## config.mk

```make
export PLATFORM = ihp-sg13g2
export DESIGN_NAME = pipelined_adder
export DESIGN_NICKNAME = d
export VERILOG_FILES = /design/src/rtl/math_pkg.sv /design/src/rtl/adder_chunk_stage.sv /design/src/rtl/pipelined_adder.sv
export SDC_FILE = /design/constraint.sdc
export NUM_CORES = 1
export LEC_CHECK = 0
export BUFFER_PORTS_ARGS = -buffer_cell sg13g2_buf_2
export CAP_MARGIN = 15
export CORE_AREA = 20 20 83 86
export CTS_CLUSTER_SIZE = 4
export DETAILED_ROUTE_END_ITERATION = 16
export DIE_AREA = 0 0 103 106
export HOLD_SLACK_MARGIN = 0.06
export PLACE_DENSITY = 0.3
export SYNTH_ARGS = -nofsm -noshare
export SYNTH_HDL_FRONTEND = slang
export SYNTH_SLANG_ARGS = --single-unit
```

## constraint.sdc

```tcl
create_clock -name clk -period 0.8 [get_ports clk]
set_clock_uncertainty 0.15 [all_clocks]
set_input_delay 0.2 -clock clk [delete_from_list [all_inputs] [get_ports clk]]
set_output_delay 0.2 -clock clk [all_outputs]
set_load 0.01 [all_outputs]
```

## src/rtl/math_pkg.sv

```systemverilog
// math_pkg: small integer helpers for the chunked arithmetic blocks
// (pipelined adder and subtractor). These are used at elaboration time to size
// pipelines and slices.
package math_pkg;

    // Integer division that rounds up. Gives the number of slices needed to cover a word.
    function automatic int ceil_division(input int num, input int den);
        return (num + den - 1) / den;
    endfunction

    // Smaller of two integers.
    function automatic int min(input int x, input int y);
        return (x < y) ? x : y;
    endfunction

    // Width of slice k. Every slice is CHUNK bits except a possibly narrower last one.
    function automatic int chunk_width(input int width, input int chunk, input int k);
        return min(chunk, width - k * chunk);
    endfunction

endpackage

```

## src/rtl/adder_chunk_stage.sv

```systemverilog
// adder_chunk_stage: one slice of the chunked pipelined adder.
// The operand slice is delayed by PRE_DELAY cycles so it meets the carry from the
// previous slice. It is then added with that carry, and both sum and carry are
// registered. The sum is delayed a further POST_DELAY cycles so every slice of a
// word reaches the output on the same cycle.
// With PIPELINED_ADDER_OVERFLOW_EN defined, the stage also exports its
// combinational signed-overflow term (carry into MSB XOR carry out of MSB).
module adder_chunk_stage #(
    parameter int W          = 1,
    parameter int PRE_DELAY  = 0,
    parameter int POST_DELAY = 0
) (
    input  logic         clk,
    input  logic         rst,
    input  logic         en,
    input  logic [W-1:0] a_i,
    input  logic [W-1:0] b_i,
    input  logic         carry_i,
    output logic [W-1:0] sum_o,
    output logic         carry_o
`ifdef PIPELINED_ADDER_OVERFLOW_EN
    ,
    output logic         signOvf_o
`endif
);

    logic [W-1:0] aDel;
    logic [W-1:0] bDel;
    logic [W:0]   sumFull_d;
    logic [W-1:0] sum_q;
    logic         carry_q;

    generate
        if (PRE_DELAY == 0) begin : g_noSkew
            assign aDel = a_i;
            assign bDel = b_i;
        end else begin : g_skew
            logic [W-1:0] aSkew_q [PRE_DELAY];
            logic [W-1:0] bSkew_q [PRE_DELAY];

            // Input skew: hold this slice back until the lower slices' carry arrives.
            always_ff @(posedge clk) begin
                if (rst) begin
                    for (int i = 0; i < PRE_DELAY; i++) begin
                        aSkew_q[i] <= '0;
                        bSkew_q[i] <= '0;
                    end
                end else if (en) begin
                    aSkew_q[0] <= a_i;
                    bSkew_q[0] <= b_i;
                    for (int i = 1; i < PRE_DELAY; i++) begin
                        aSkew_q[i] <= aSkew_q[i-1];
                        bSkew_q[i] <= bSkew_q[i-1];
                    end
                end
            end

            assign aDel = aSkew_q[PRE_DELAY-1];
            assign bDel = bSkew_q[PRE_DELAY-1];
        end
    endgenerate

    // The add is one bit wider than the slice, so the carry out is simply the top bit.
    assign sumFull_d = {1'b0, aDel} + {1'b0, bDel} + {{W{1'b0}}, carry_i};

    // Register the slice sum and its carry. The next stage consumes the carry one enabled cycle later.
    always_ff @(posedge clk) begin
        if (rst) begin
            sum_q   <= '0;
            carry_q <= 1'b0;
        end else if (en) begin
            sum_q   <= sumFull_d[W-1:0];
            carry_q <= sumFull_d[W];
        end
    end

    assign carry_o = carry_q;

`ifdef PIPELINED_ADDER_OVERFLOW_EN
    // The carry into the MSB is recovered from the MSB operand bits and the MSB sum bit.
    assign signOvf_o = (aDel[W-1] ^ bDel[W-1] ^ sumFull_d[W-1]) ^ sumFull_d[W];
`endif

    generate
        if (POST_DELAY == 0) begin : g_noDeskew
            assign sum_o = sum_q;
        end else begin : g_deskew
            logic [W-1:0] deskew_q [POST_DELAY];

            // Output deskew: delay this slice's sum until the highest slice of the same word completes.
            always_ff @(posedge clk) begin
                if (rst) begin
                    for (int i = 0; i < POST_DELAY; i++) begin
                        deskew_q[i] <= '0;
                    end
                end else if (en) begin
                    deskew_q[0] <= sum_q;
                    for (int i = 1; i < POST_DELAY; i++) begin
                        deskew_q[i] <= deskew_q[i-1];
                    end
                end
            end

            assign sum_o = deskew_q[POST_DELAY-1];
        end
    endgenerate

endmodule

```

## src/rtl/pipelined_adder.sv

```systemverilog
// pipelined_adder: WIDTH-bit adder split into CHUNK-bit slices, one pipeline
// stage per slice. It accepts one operand pair per enabled cycle and has a
// latency of NSTAGE enabled cycles.
// Optional feature macro: PIPELINED_ADDER_OVERFLOW_EN adds a registered
// two's-complement overflow output that is aligned with out.
module pipelined_adder
    import math_pkg::*;
#(
    parameter int WIDTH = 1,
    parameter int CHUNK = 1
) (
    input  logic             clk,
    input  logic             rst,
    input  logic             en,
    input  logic             valid_in,
    input  logic [WIDTH-1:0] in1,
    input  logic [WIDTH-1:0] in2,
    input  logic             cin,
    output logic [WIDTH-1:0] out,
    output logic             carry,
    output logic             valid_out
`ifdef PIPELINED_ADDER_OVERFLOW_EN
    ,
    output logic             overflow
`endif
);

    // Guard the sizing so an illegal parameter produces the error below rather than a cascade of width errors.
    localparam int NSTAGE = (WIDTH < 1 || CHUNK < 1) ? 1 : ceil_division(WIDTH, CHUNK);

    generate
        if (WIDTH < 1) begin : g_badWidth
            $error("pipelined_adder: WIDTH must be at least 1");
        end
        if (CHUNK < 1) begin : g_badChunk
            $error("pipelined_adder: CHUNK must be at least 1");
        end
    endgenerate

    logic [NSTAGE:0]   cChain;
    logic [NSTAGE-1:0] validPipe_q;
`ifdef PIPELINED_ADDER_OVERFLOW_EN
    logic [NSTAGE-1:0] stageOvf;
    logic              overflow_d;
    logic              overflow_q;
`endif

    assign cChain[0] = cin;

    generate
        for (genvar k = 0; k < NSTAGE; k++) begin : g_stage
            localparam int WK  = chunk_width(WIDTH, CHUNK, k);
            localparam int LSB = k * CHUNK;

            adder_chunk_stage #(
                .W          (WK),
                .PRE_DELAY  (k),
                .POST_DELAY (NSTAGE - 1 - k)
            ) u_stage (
                .clk       (clk),
                .rst       (rst),
                .en        (en),
                .a_i       (in1[LSB +: WK]),
                .b_i       (in2[LSB +: WK]),
                .carry_i   (cChain[k]),
                .sum_o     (out[LSB +: WK]),
                .carry_o   (cChain[k+1])
`ifdef PIPELINED_ADDER_OVERFLOW_EN
                ,
                .signOvf_o (stageOvf[k])
`endif
            );
        end
    endgenerate

    // The last stage has no deskew, so its registered carry is already aligned with out.
    assign carry = cChain[NSTAGE];

    // Valid pipe: valid_in travels alongside the data so valid_out marks aligned words.
    always_ff @(posedge clk) begin
        if (rst) begin
            validPipe_q <= '0;
        end else if (en) begin
            validPipe_q[0] <= valid_in;
            for (int i = 1; i < NSTAGE; i++) begin
                validPipe_q[i] <= validPipe_q[i-1];
            end
        end
    end

    assign valid_out = validPipe_q[NSTAGE-1];

`ifdef PIPELINED_ADDER_OVERFLOW_EN
    assign overflow_d = stageOvf[NSTAGE-1];

    // Overflow is taken from the final stage on the same edge that registers the final carry.
    always_ff @(posedge clk) begin
        if (rst) begin
            overflow_q <= 1'b0;
        end else if (en) begin
            overflow_q <= overflow_d;
        end
    end

    assign overflow = overflow_q;
`endif

endmodule

```

==> results.yml, run 1 <==
power:
  combPwrFrac_pct: 11.4
  pwr-share-seq_pct: 56.6
  clockPowerShare_pct: 32.0
  leakage_nw: 205
  power_switching_uw: 72.3
  internal_power_uw: 315
  p_sw_share_pct: 18.7
  powerDensity_mw_per_mm2: 872
  vdd_ir_drop_max_v: 0.000905
routing:
  dr.pass1.iters: 2
  antenna_left: 0
  routed_wl_um: 785
  drc: 0
  viasPerCell: 4.32
  wl_per_cell_um: 21.2
  drtIter0Drc: 5
  num_vias: 160
critical_path:
  crit_arrival_ns: 0.40
  start_kind: "register"
  cp_num_buf_inv: 1
  worst_path_max_delay_cell: "dfrbpq_1"
  end_kind: "primary output"
  critical_path_class: "register to primary output"
  required_ns: 0.45
  crit_family: "flip-flops"
  slowest_delay_ns: 0.18
  crit_chain: "buf_2"
  cp_max_fo: 2
logic_synthesis:
  synth_comb_area_leader: "simple AND/OR/NAND/NOR gates"
  syn_area_sq_um: 285
  synth_cells: 18
  postSynthAreaPerCell_sq_um: 15.8
  ys_ff_latch: 3
  synthMuxAreaShare_pct: 0
  ys_seq_area_share_pct: 51.6
  synth_xor_xnor_area_share_pct: 5.10
  synth-compound-area-share_pct: 15.9
  synthSimpleGateAreaFrac_pct: 20.4
  synthDistinctLibCells: 11
  yosys_warnings: 1
sta:
  max_freq_mhz: 1330
  drv_fanout: 0
  hold_violations: 0
  timing.final.crit_share_pct: 94.0
  fin_crit_ns: 0.752
  relSlewSlack_pct: 95.9
  drv_slew: 0
  rsz0062_at_grt: "no"
  setup_viol: 0
  worst_slew_pin_slew_ns: 0.102
global_route:
  grt_overflow_total: 0
  grt_pass1_wl_mm: 1.24
  grt_max_degree: 5
  antenna_found_initial: 0
  grt_usage_pct: 1.29
  first_global_vias: 188
layout:
  nets: 45
  area_growth_pct: 56.1
  antenna_cells: 0
  drive_above_1_share_pct: 37.8
  fillerInstances: 306
  fin_util_pct: 11.8
  final_cells: 37
clocking:
  clkTransAtPathRegs_ns: 0.03
  cts_setup_buffers: 0
  cts_sinks: 3
  clk_latency_ns: 0.14
  cts_htree_levels: 1
  clock_path_buffers: 2
  cts_root_buf: "buf_2"
  cts_tree: "done"
  numCtsBuffers: 3
floorplan:
  start_util_pct: 7.55
  die_x_um: 103
  ioPinCount: 10
  die_area_sq_mm: 0.0109
  fp.dieH_um: 106
  coreArea_sq_mm: 0.00377
  nWellTaps: 0
  num_rows: 16
place:
  gp_congestion: 0.488
  port_buffers: 9
  place_hpwl_um: 688
  dp_cells: 33
worst_hold_path:
  hold_class: "input port to register"
job:
  maxCapViolCount: 0
run_status:
  status: "finished, final reports clean"
## placed cells by master, fill, tap and decap left out
cell | synthesis | routed
buf_2 | 0 | 12
buf_1 | 0 | 4
a21oi_1 | 3 | 3
tiehi | 1 | 3
nand2_1 | 2 | 2
o21ai_1 | 2 | 2
inv_1 | 1 | 2
nand3_1 | 2 | 2
dfrbpq_1 | 3 | 2
inv_2 | 1 | 1
xnor2_1 | 1 | 1
or4_1 | 1 | 1
nand4_1 | 1 | 1
dfrbpq_2 | 0 | 1
## worst paths after layout
kind              slack, ns                                     from  depth (start not counted)                                 endpoint
setup / recovery       0.05                   valid_out$_SDFFE_PP0P_                          1                                valid_out
hold / removal         0.04                                      rst                          2                   valid_out$_SDFFE_PP0P_
setup reg to reg       0.22  g_stage[0].u_stage.carry_o$_SDFFE_PP0P_                          2  g_stage[0].u_stage.carry_o$_SDFFE_PP0P_
hold reg to reg        0.15                   valid_out$_SDFFE_PP0P_                          2                   valid_out$_SDFFE_PP0P_
## stage by stage
| stage | total power, mW | cell area (sq um) | setup TNS, ns | worst slack (ns) | hold slack [ns] |
|---|---|---|---|---|---|
| finish | 0.388 | 445 | 0 | 0.0476 | 0.0412 |
| global route | 0.415 | 445 | 0 | 0.00188 | 0.0289 |
| CTS | 0.395 | 443 | 0 | 0.0239 | 0.0363 |
| detailed placement | 0.266 | 410 | -0.0522 | -0.0522 | 0.142 |
| global placement | 0.266 | 410 | -0.0495 | -0.0495 | 0.151 |
| floorplan | 0.235 | 299 | 0 | 0.0559 | 0.103 |
## what timing repair did
item,in CTS,in global routing
setup endpoints to repair,0,1
resized for setup,0,1
hold endpoints to repair,1,1
## synthesized netlist by cell type
library cell / instances / share of area, %
o21ai_1: 2 / 6.4
dfrbpq_1: 3 / 52
inv_1: 1 / 1.9
tiehi: 1 / 2.5
xnor2_1: 1 / 5.1
a21oi_1: 3 / 9.6
nand4_1: 1 / 3.8
nand2_1: 2 / 5.1
nand3_1: 2 / 6.4
inv_2: 1 / 2.5
or4_1: 1 / 5.1
## layer usage
| metal | part of all wire, % | GRT usage, % | wire length [um] |
|---|---|---|---|
| Metal2 | 49 | 2.67 | 386 |
| Metal3 | 51 | 2.50 | 399 |
| Metal4 | 0 | 0 | 0 |
| Metal5 | 0 | 0 | 0 |
## cell families after synthesis
kind of cell | count (synthesis)
xor+xnor | 1
simple gates | 6
buf+inv | 2
compound gates | 5
other cells | 1
flops | 3
## power by group through the flow
| stage | registers [mW] | logic (mW) | clock network [mW] |
|---|---|---|---|
| floorplan | 0.222 | 0.0136 | 0 |
| global placement | 0.220 | 0.0454 | 0 |
| detailed placement | 0.220 | 0.0454 | 0 |
| CTS | 0.218 | 0.0456 | 0.131 |
| global route | 0.220 | 0.0510 | 0.144 |
| finish | 0.219 | 0.0443 | 0.124 |
## registers in the layout, summed over array words and instances, names as in the netlist
signal and flops:
g_stage.u_stage.sum_o 1, valid_out 1, g_stage.u_stage.carry_o 1
## area by class of cell
type                            instances  area [sq um]  area share [%]
Timing Repair Buffer                   13           111            24.9
Clock buffer                            3          27.2            6.12
Sequential cell                         3           149            33.5
Inverter                                2          12.7            2.86
Tie cell                                3          21.8            4.90
Clock inverter                          1          5.44            1.22
Multi-Input combinational cell         12           118            26.5
Power figures use the tool's default switching activity.
==> run 2: changes to the inputs <==
CORE_AREA = 18 18 81 84   (was 20 20 83 86)
DIE_AREA = 0 0 99 102   (was 0 0 103 106)
==> run 2 against run 1 <==
Effect of this change:
- final cell count did not move
- clock power barely moved
- combinational power is 0.9% higher
- register-to-register slack about the same
- critical path depth did not move
- flip-flop and latch count did not move
- worst hold slack gained 0.0098 ns
- global-route usage is 0.075 points higher
- power decreased by 0.60%
- core utilization shrank 0.69 points
- highest routed layer unchanged
==> results.yml, run 2 (same netlist as run 1, synthesis figures left out) <==
global_route:
  antenna_found_initial: 0
  grt_pass1_wl_mm: 1.32
  grt_max_degree: 5
  first_global_vias: 204
  grt_usage_pct: 1.37
  grt_overflow_total: 0
critical_path:
  start_kind: "register"
  end_kind: "primary output"
  cp.depth: 1
  r2r_cells: 2
  cp_max_fo: 2
  required_ns: 0.45
  critical_path_class: "register to primary output"
  cp_num_buf_inv: 1
  worst_path_max_delay_cell: "dfrbpq_1"
  crit_family: "flip-flops"
  slowest_delay_ns: 0.18
  crit_arrival_ns: 0.40
  crit_chain: "buf_2"
sta:
  hold_violations: 0
  rsz0062_at_grt: "no"
  relSlewSlack_pct: 95.9
  worst_slew_pin_slew_ns: 0.102
  fin_crit_ns: 0.752
  timing.final.crit_share_pct: 94.0
  drv_slew: 0
  setup_viol: 0
  max_freq_mhz: 1330
  drv_fanout: 0
routing:
  dr.pass1.iters: 2
  wl_per_cell_um: 20.1
  viasPerCell: 4.16
  drtIter0Drc: 6
  routed_wl_um: 744
  drc: 0
  antenna_left: 0
  num_vias: 154
clocking:
  cts_htree_levels: 1
  clk_latency_ns: 0.13
  cts_sinks: 3
  cts_tree: "done"
  cts_root_buf: "buf_2"
  cts_setup_buffers: 0
  clkTransAtPathRegs_ns: 0.03
  numCtsBuffers: 3
  clock_path_buffers: 2
layout:
  nets: 45
  final_common_cell: "buf_2"
  area_growth_pct: 56.1
  fillerInstances: 315
  drive_above_1_share_pct: 37.8
  final_cells: 37
  antenna_cells: 0
  mostFrequentLayoutCells: "buf_2 (12), buf_1 (4), a21oi_1 (3), tiehi (3)"
floorplan:
  die_area_sq_mm: 0.0101
  start_util_pct: 7.10
  die_x_um: 99
  nWellTaps: 0
  ioPinCount: 10
  num_rows: 17
  coreArea_sq_mm: 0.00401
  fp.dieH_um: 102
worst_hold_path:
  hold_class: "input port to register"
  hold_depth: 2
job:
  maxCapViolCount: 0
power:
  powerDensity_mw_per_mm2: 867
  total_power_uw: 385
  vdd_ir_drop_max_v: 0.00172
  leakage_nw: 222
place:
  dp_cells: 33
  gp_congestion: 0.469
  port_buffers: 9
  place_hpwl_um: 652
run_status:
  status: "finished, final reports clean"
==> run 2: path summary, 6_finish.rpt <==
path | from | end | slack [ns]
worst min-delay path | rst | valid_out$_SDFFE_PP0P_ | 0.05
worst max register to register | g_stage[0].u_stage.carry_o$_SDFFE_PP0P_ | g_stage[0].u_stage.carry_o$_SDFFE_PP0P_ | 0.22
worst max-delay path | g_stage[0].u_stage.carry_o$_SDFFE_PP0P_ | carry | 0.05
worst min register to register | valid_out$_SDFFE_PP0P_ | valid_out$_SDFFE_PP0P_ | 0.15
==> run 2: report_power, final <==
part | switching [mW] | total, mW | internal (mW)
clock | 0.0444 | 0.121 | 0.0767
combinational | 0.0227 | 0.0447 | 0.0219
sequential | 0.00287 | 0.219 | 0.216
total | 0.0700 | 0.385 | 0.315
==> run 2: metal layers <==
metal | part of all wire [%] | routed length [um] | global-route usage, % | vias to the layer above
Metal1 | - | - | - | 100
Metal2 | 55 | 408 | 3.15 | 54
Metal3 | 45 | 335 | 2.38 | 0
Metal4 | 0 | 0 | 0 | 0
Metal5 | 0 | 0 | 0 | -
==> run 2: final cells by class <==
cell class	instances	area, sq um	area share, %
Tie cell	3	21.8	4.90
Sequential cell	3	149	33.5
Clock buffer	3	27.2	6.12
Clock inverter	1	5.44	1.22
Inverter	2	12.7	2.86
Multi-Input combinational cell	12	118	26.5
Timing Repair Buffer	13	111	24.9
==> run 2: metrics by stage <==
stage	setup WS, ns	instance area [sq um]	TNS [ns]	hold WS (ns)	util (%)
2_1_floorplan	0.0559	299	0	0.103	-
3_3_place_gp	-0.0472	410	-0.0472	0.149	10.2
3_5_place_dp	-0.0547	410	-0.0547	0.142	10.2
4_1_cts	0.0301	443	0	0.0488	11.0
5_1_grt	0.00592	445	0	0.0483	11.1
6_report	0.0482	445	0	0.0510	11.1
==> run 2: timing repair <==
action,4_1_cts,5_1_grt
endpoints found under the hold margin,1,1
resized for setup,0,1
endpoints found under the setup margin,0,1
==> run 3: changes to the inputs <==
GPL_TIMING_DRIVEN = 0   (was not set)
SKIP_LAST_GASP = 1   (was not set)
TNS_END_PERCENT = 1   (was not set)
==> run 3 against run 2 <==
Effect of this change:
- fmax shrank 0.74%
- critical path type unchanged
- routed wire length increased by 1.1%
- non-clock buffer count is 4 lower
- count of clock-buffer cells in the layout unchanged
- via count fell by 3.9%
- sequential power about the same
- die area stayed put
- power down 0.87%
- combinational power down 11%
- clock power barely moved
- final cell count is 11% lower
- highest routed layer unchanged
- sequential share of layout area grew 2.1 points
- largest power group unchanged
==> results.yml, run 3 (same netlist as run 1, synthesis figures left out) <==
floorplan:
  num_rows: 17
  nWellTaps: 0
  die_area_sq_mm: 0.0101
  coreArea_sq_mm: 0.00401
  start_util_pct: 7.10
  fp.dieH_um: 102
  die_x_um: 99
  ioPinCount: 10
clocking:
  cts_sinks: 3
  cts_resized: 0
  cts_htree_levels: 1
  cts_root_buf: "buf_2"
  cts_setup_buffers: 0
  clk_latency_ns: 0.13
  clock_path_buffers: 2
  clkTransAtPathRegs_ns: 0.03
  numCtsBuffers: 3
  cts_tree: "done"
sta:
  fin_crit_ns: 0.757
  drv_fanout: 0
  timing.final.crit_share_pct: 94.7
  max_freq_mhz: 1320
  whs_ns: 0.0439
  setup_viol: 0
  worst_slew_pin_slew_ns: 0.0933
  rsz0062_at_grt: "no"
  drv_slew: 0
  setup_ws_ns: 0.0426
  relSlewSlack_pct: 96.3
  hold_violations: 0
power:
  powerDensity_mw_per_mm2: 923
  leakage_nw: 223
  vdd_ir_drop_max_v: 0.00223
routing:
  drc: 0
  antenna_left: 0
  drtIter0Drc: 4
  dr.pass1.iters: 2
  num_vias: 148
  routed_wl_um: 752
  viasPerCell: 4.48
  wl_per_cell_um: 22.8
worst_hold_path:
  hold-path-endpoint: "valid_out$_SDFFE_PP0P_"
  hold_class: "input port to register"
  hold_depth: 2
  hold_start: "rst"
critical_path:
  cp_max_fo: 2
  timing.rr.end: "valid_out$_SDFFE_PP0P_"
  slowest_delay_ns: 0.18
  reg2reg_slack_ns: 0.22
  crit_chain: "buf_2"
  critical_path_class: "register to primary output"
  rr_startpoint: "valid_out$_SDFFE_PP0P_"
  start_kind: "register"
  worst_path_max_delay_cell: "dfrbpq_1"
  end_kind: "primary output"
  required_ns: 0.45
  r2r_cells: 2
  cp_num_buf_inv: 1
  crit_arrival_ns: 0.41
  crit_family: "flip-flops"
global_route:
  first_global_vias: 186
  antenna_found_initial: 0
  grt_max_degree: 5
  grt_usage_pct: 1.26
  grt_pass1_wl_mm: 1.16
  grt_overflow_total: 0
layout:
  final_common_cell: "buf_2"
  nets: 41
  area_growth_pct: 45.2
  drive_above_1_share_pct: 39.4
  post-route-cell-area_sq_um: 414
  antenna_cells: 0
  mostFrequentLayoutCells: "buf_2 (12), a21oi_1 (3), dfrbpq_1 (3), tiehi (3)"
place:
  placed_area_sq_um: 381
  gp_congestion: 0.454
  dp_slack_ns: -0.0494
  port_buffers: 9
  place_hpwl_um: 633
run_status:
  status: "finished, final reports clean"
job:
  maxCapViolCount: 0
[run 3: changes by cell type in the layout (fill, tap and decap cells not counted)]
| cell | change |
|---|---|
| dfrbpq_2 | -1 |
| buf_1 | -4 |
| dfrbpq_1 | +1 |
[run 3: per-stage QoR]
stage	power (mW)	cells	TNS [ns]	util, %
after floorplan	0.235	20	0	-
after global placement	0.261	29	-0.0445	9.50
after detailed placement	0.261	29	-0.0494	9.50
after CTS	0.389	33	0	10.3
after global routing	0.408	33	0	10.3
final	0.382	33	0	10.3
[run 3: report_power, final]
group / total, mW / internal [mW] / switching, mW
clock: 0.124 / 0.0768 / 0.0466
combinational: 0.0400 / 0.0191 / 0.0209
sequential: 0.218 / 0.215 / 0.00311
[run 3: how the worst max path moves through the flow]
| stage | startpoint | endpoint | slack [ns] | cells past startpoint |
|---|---|---|---|---|
| after floorplan | cin | g_stage[0].u_stage.sum_o$_SDFFE_PP0P_ | 0.06 | 3 |
| after global placement | cin | g_stage[0].u_stage.sum_o$_SDFFE_PP0P_ | -0.04 | 4 |
| after detailed placement | cin | g_stage[0].u_stage.sum_o$_SDFFE_PP0P_ | -0.05 | 4 |
| after CTS | g_stage[0].u_stage.carry_o$_SDFFE_PP0P_ | carry | 0.03 | 1 |
| after global routing | g_stage[0].u_stage.carry_o$_SDFFE_PP0P_ | carry | 0.006 | 1 |
| final | g_stage[0].u_stage.carry_o$_SDFFE_PP0P_ | carry | 0.04 | 1 |
[run 3: cell type report]
type                            instances  area [sq um]
Inverter                                2          12.7
Multi-Input combinational cell         12           118
Timing Repair Buffer                    9          81.6
Fill cell                             314          3600
Sequential cell                         3           147
Clock buffer                            3          27.2
Clock inverter                          1          5.44
Tie cell                                3          21.8
[run 3: per-layer routing]
layer	share of wire, %	routed length [um]	up-vias	GRT usage [%]
Metal1	-	-	92	-
Metal2	54	407	56	2.91
Metal3	46	344	0	2.19
Metal4	0	0	0	0
Metal5	0	0	-	0
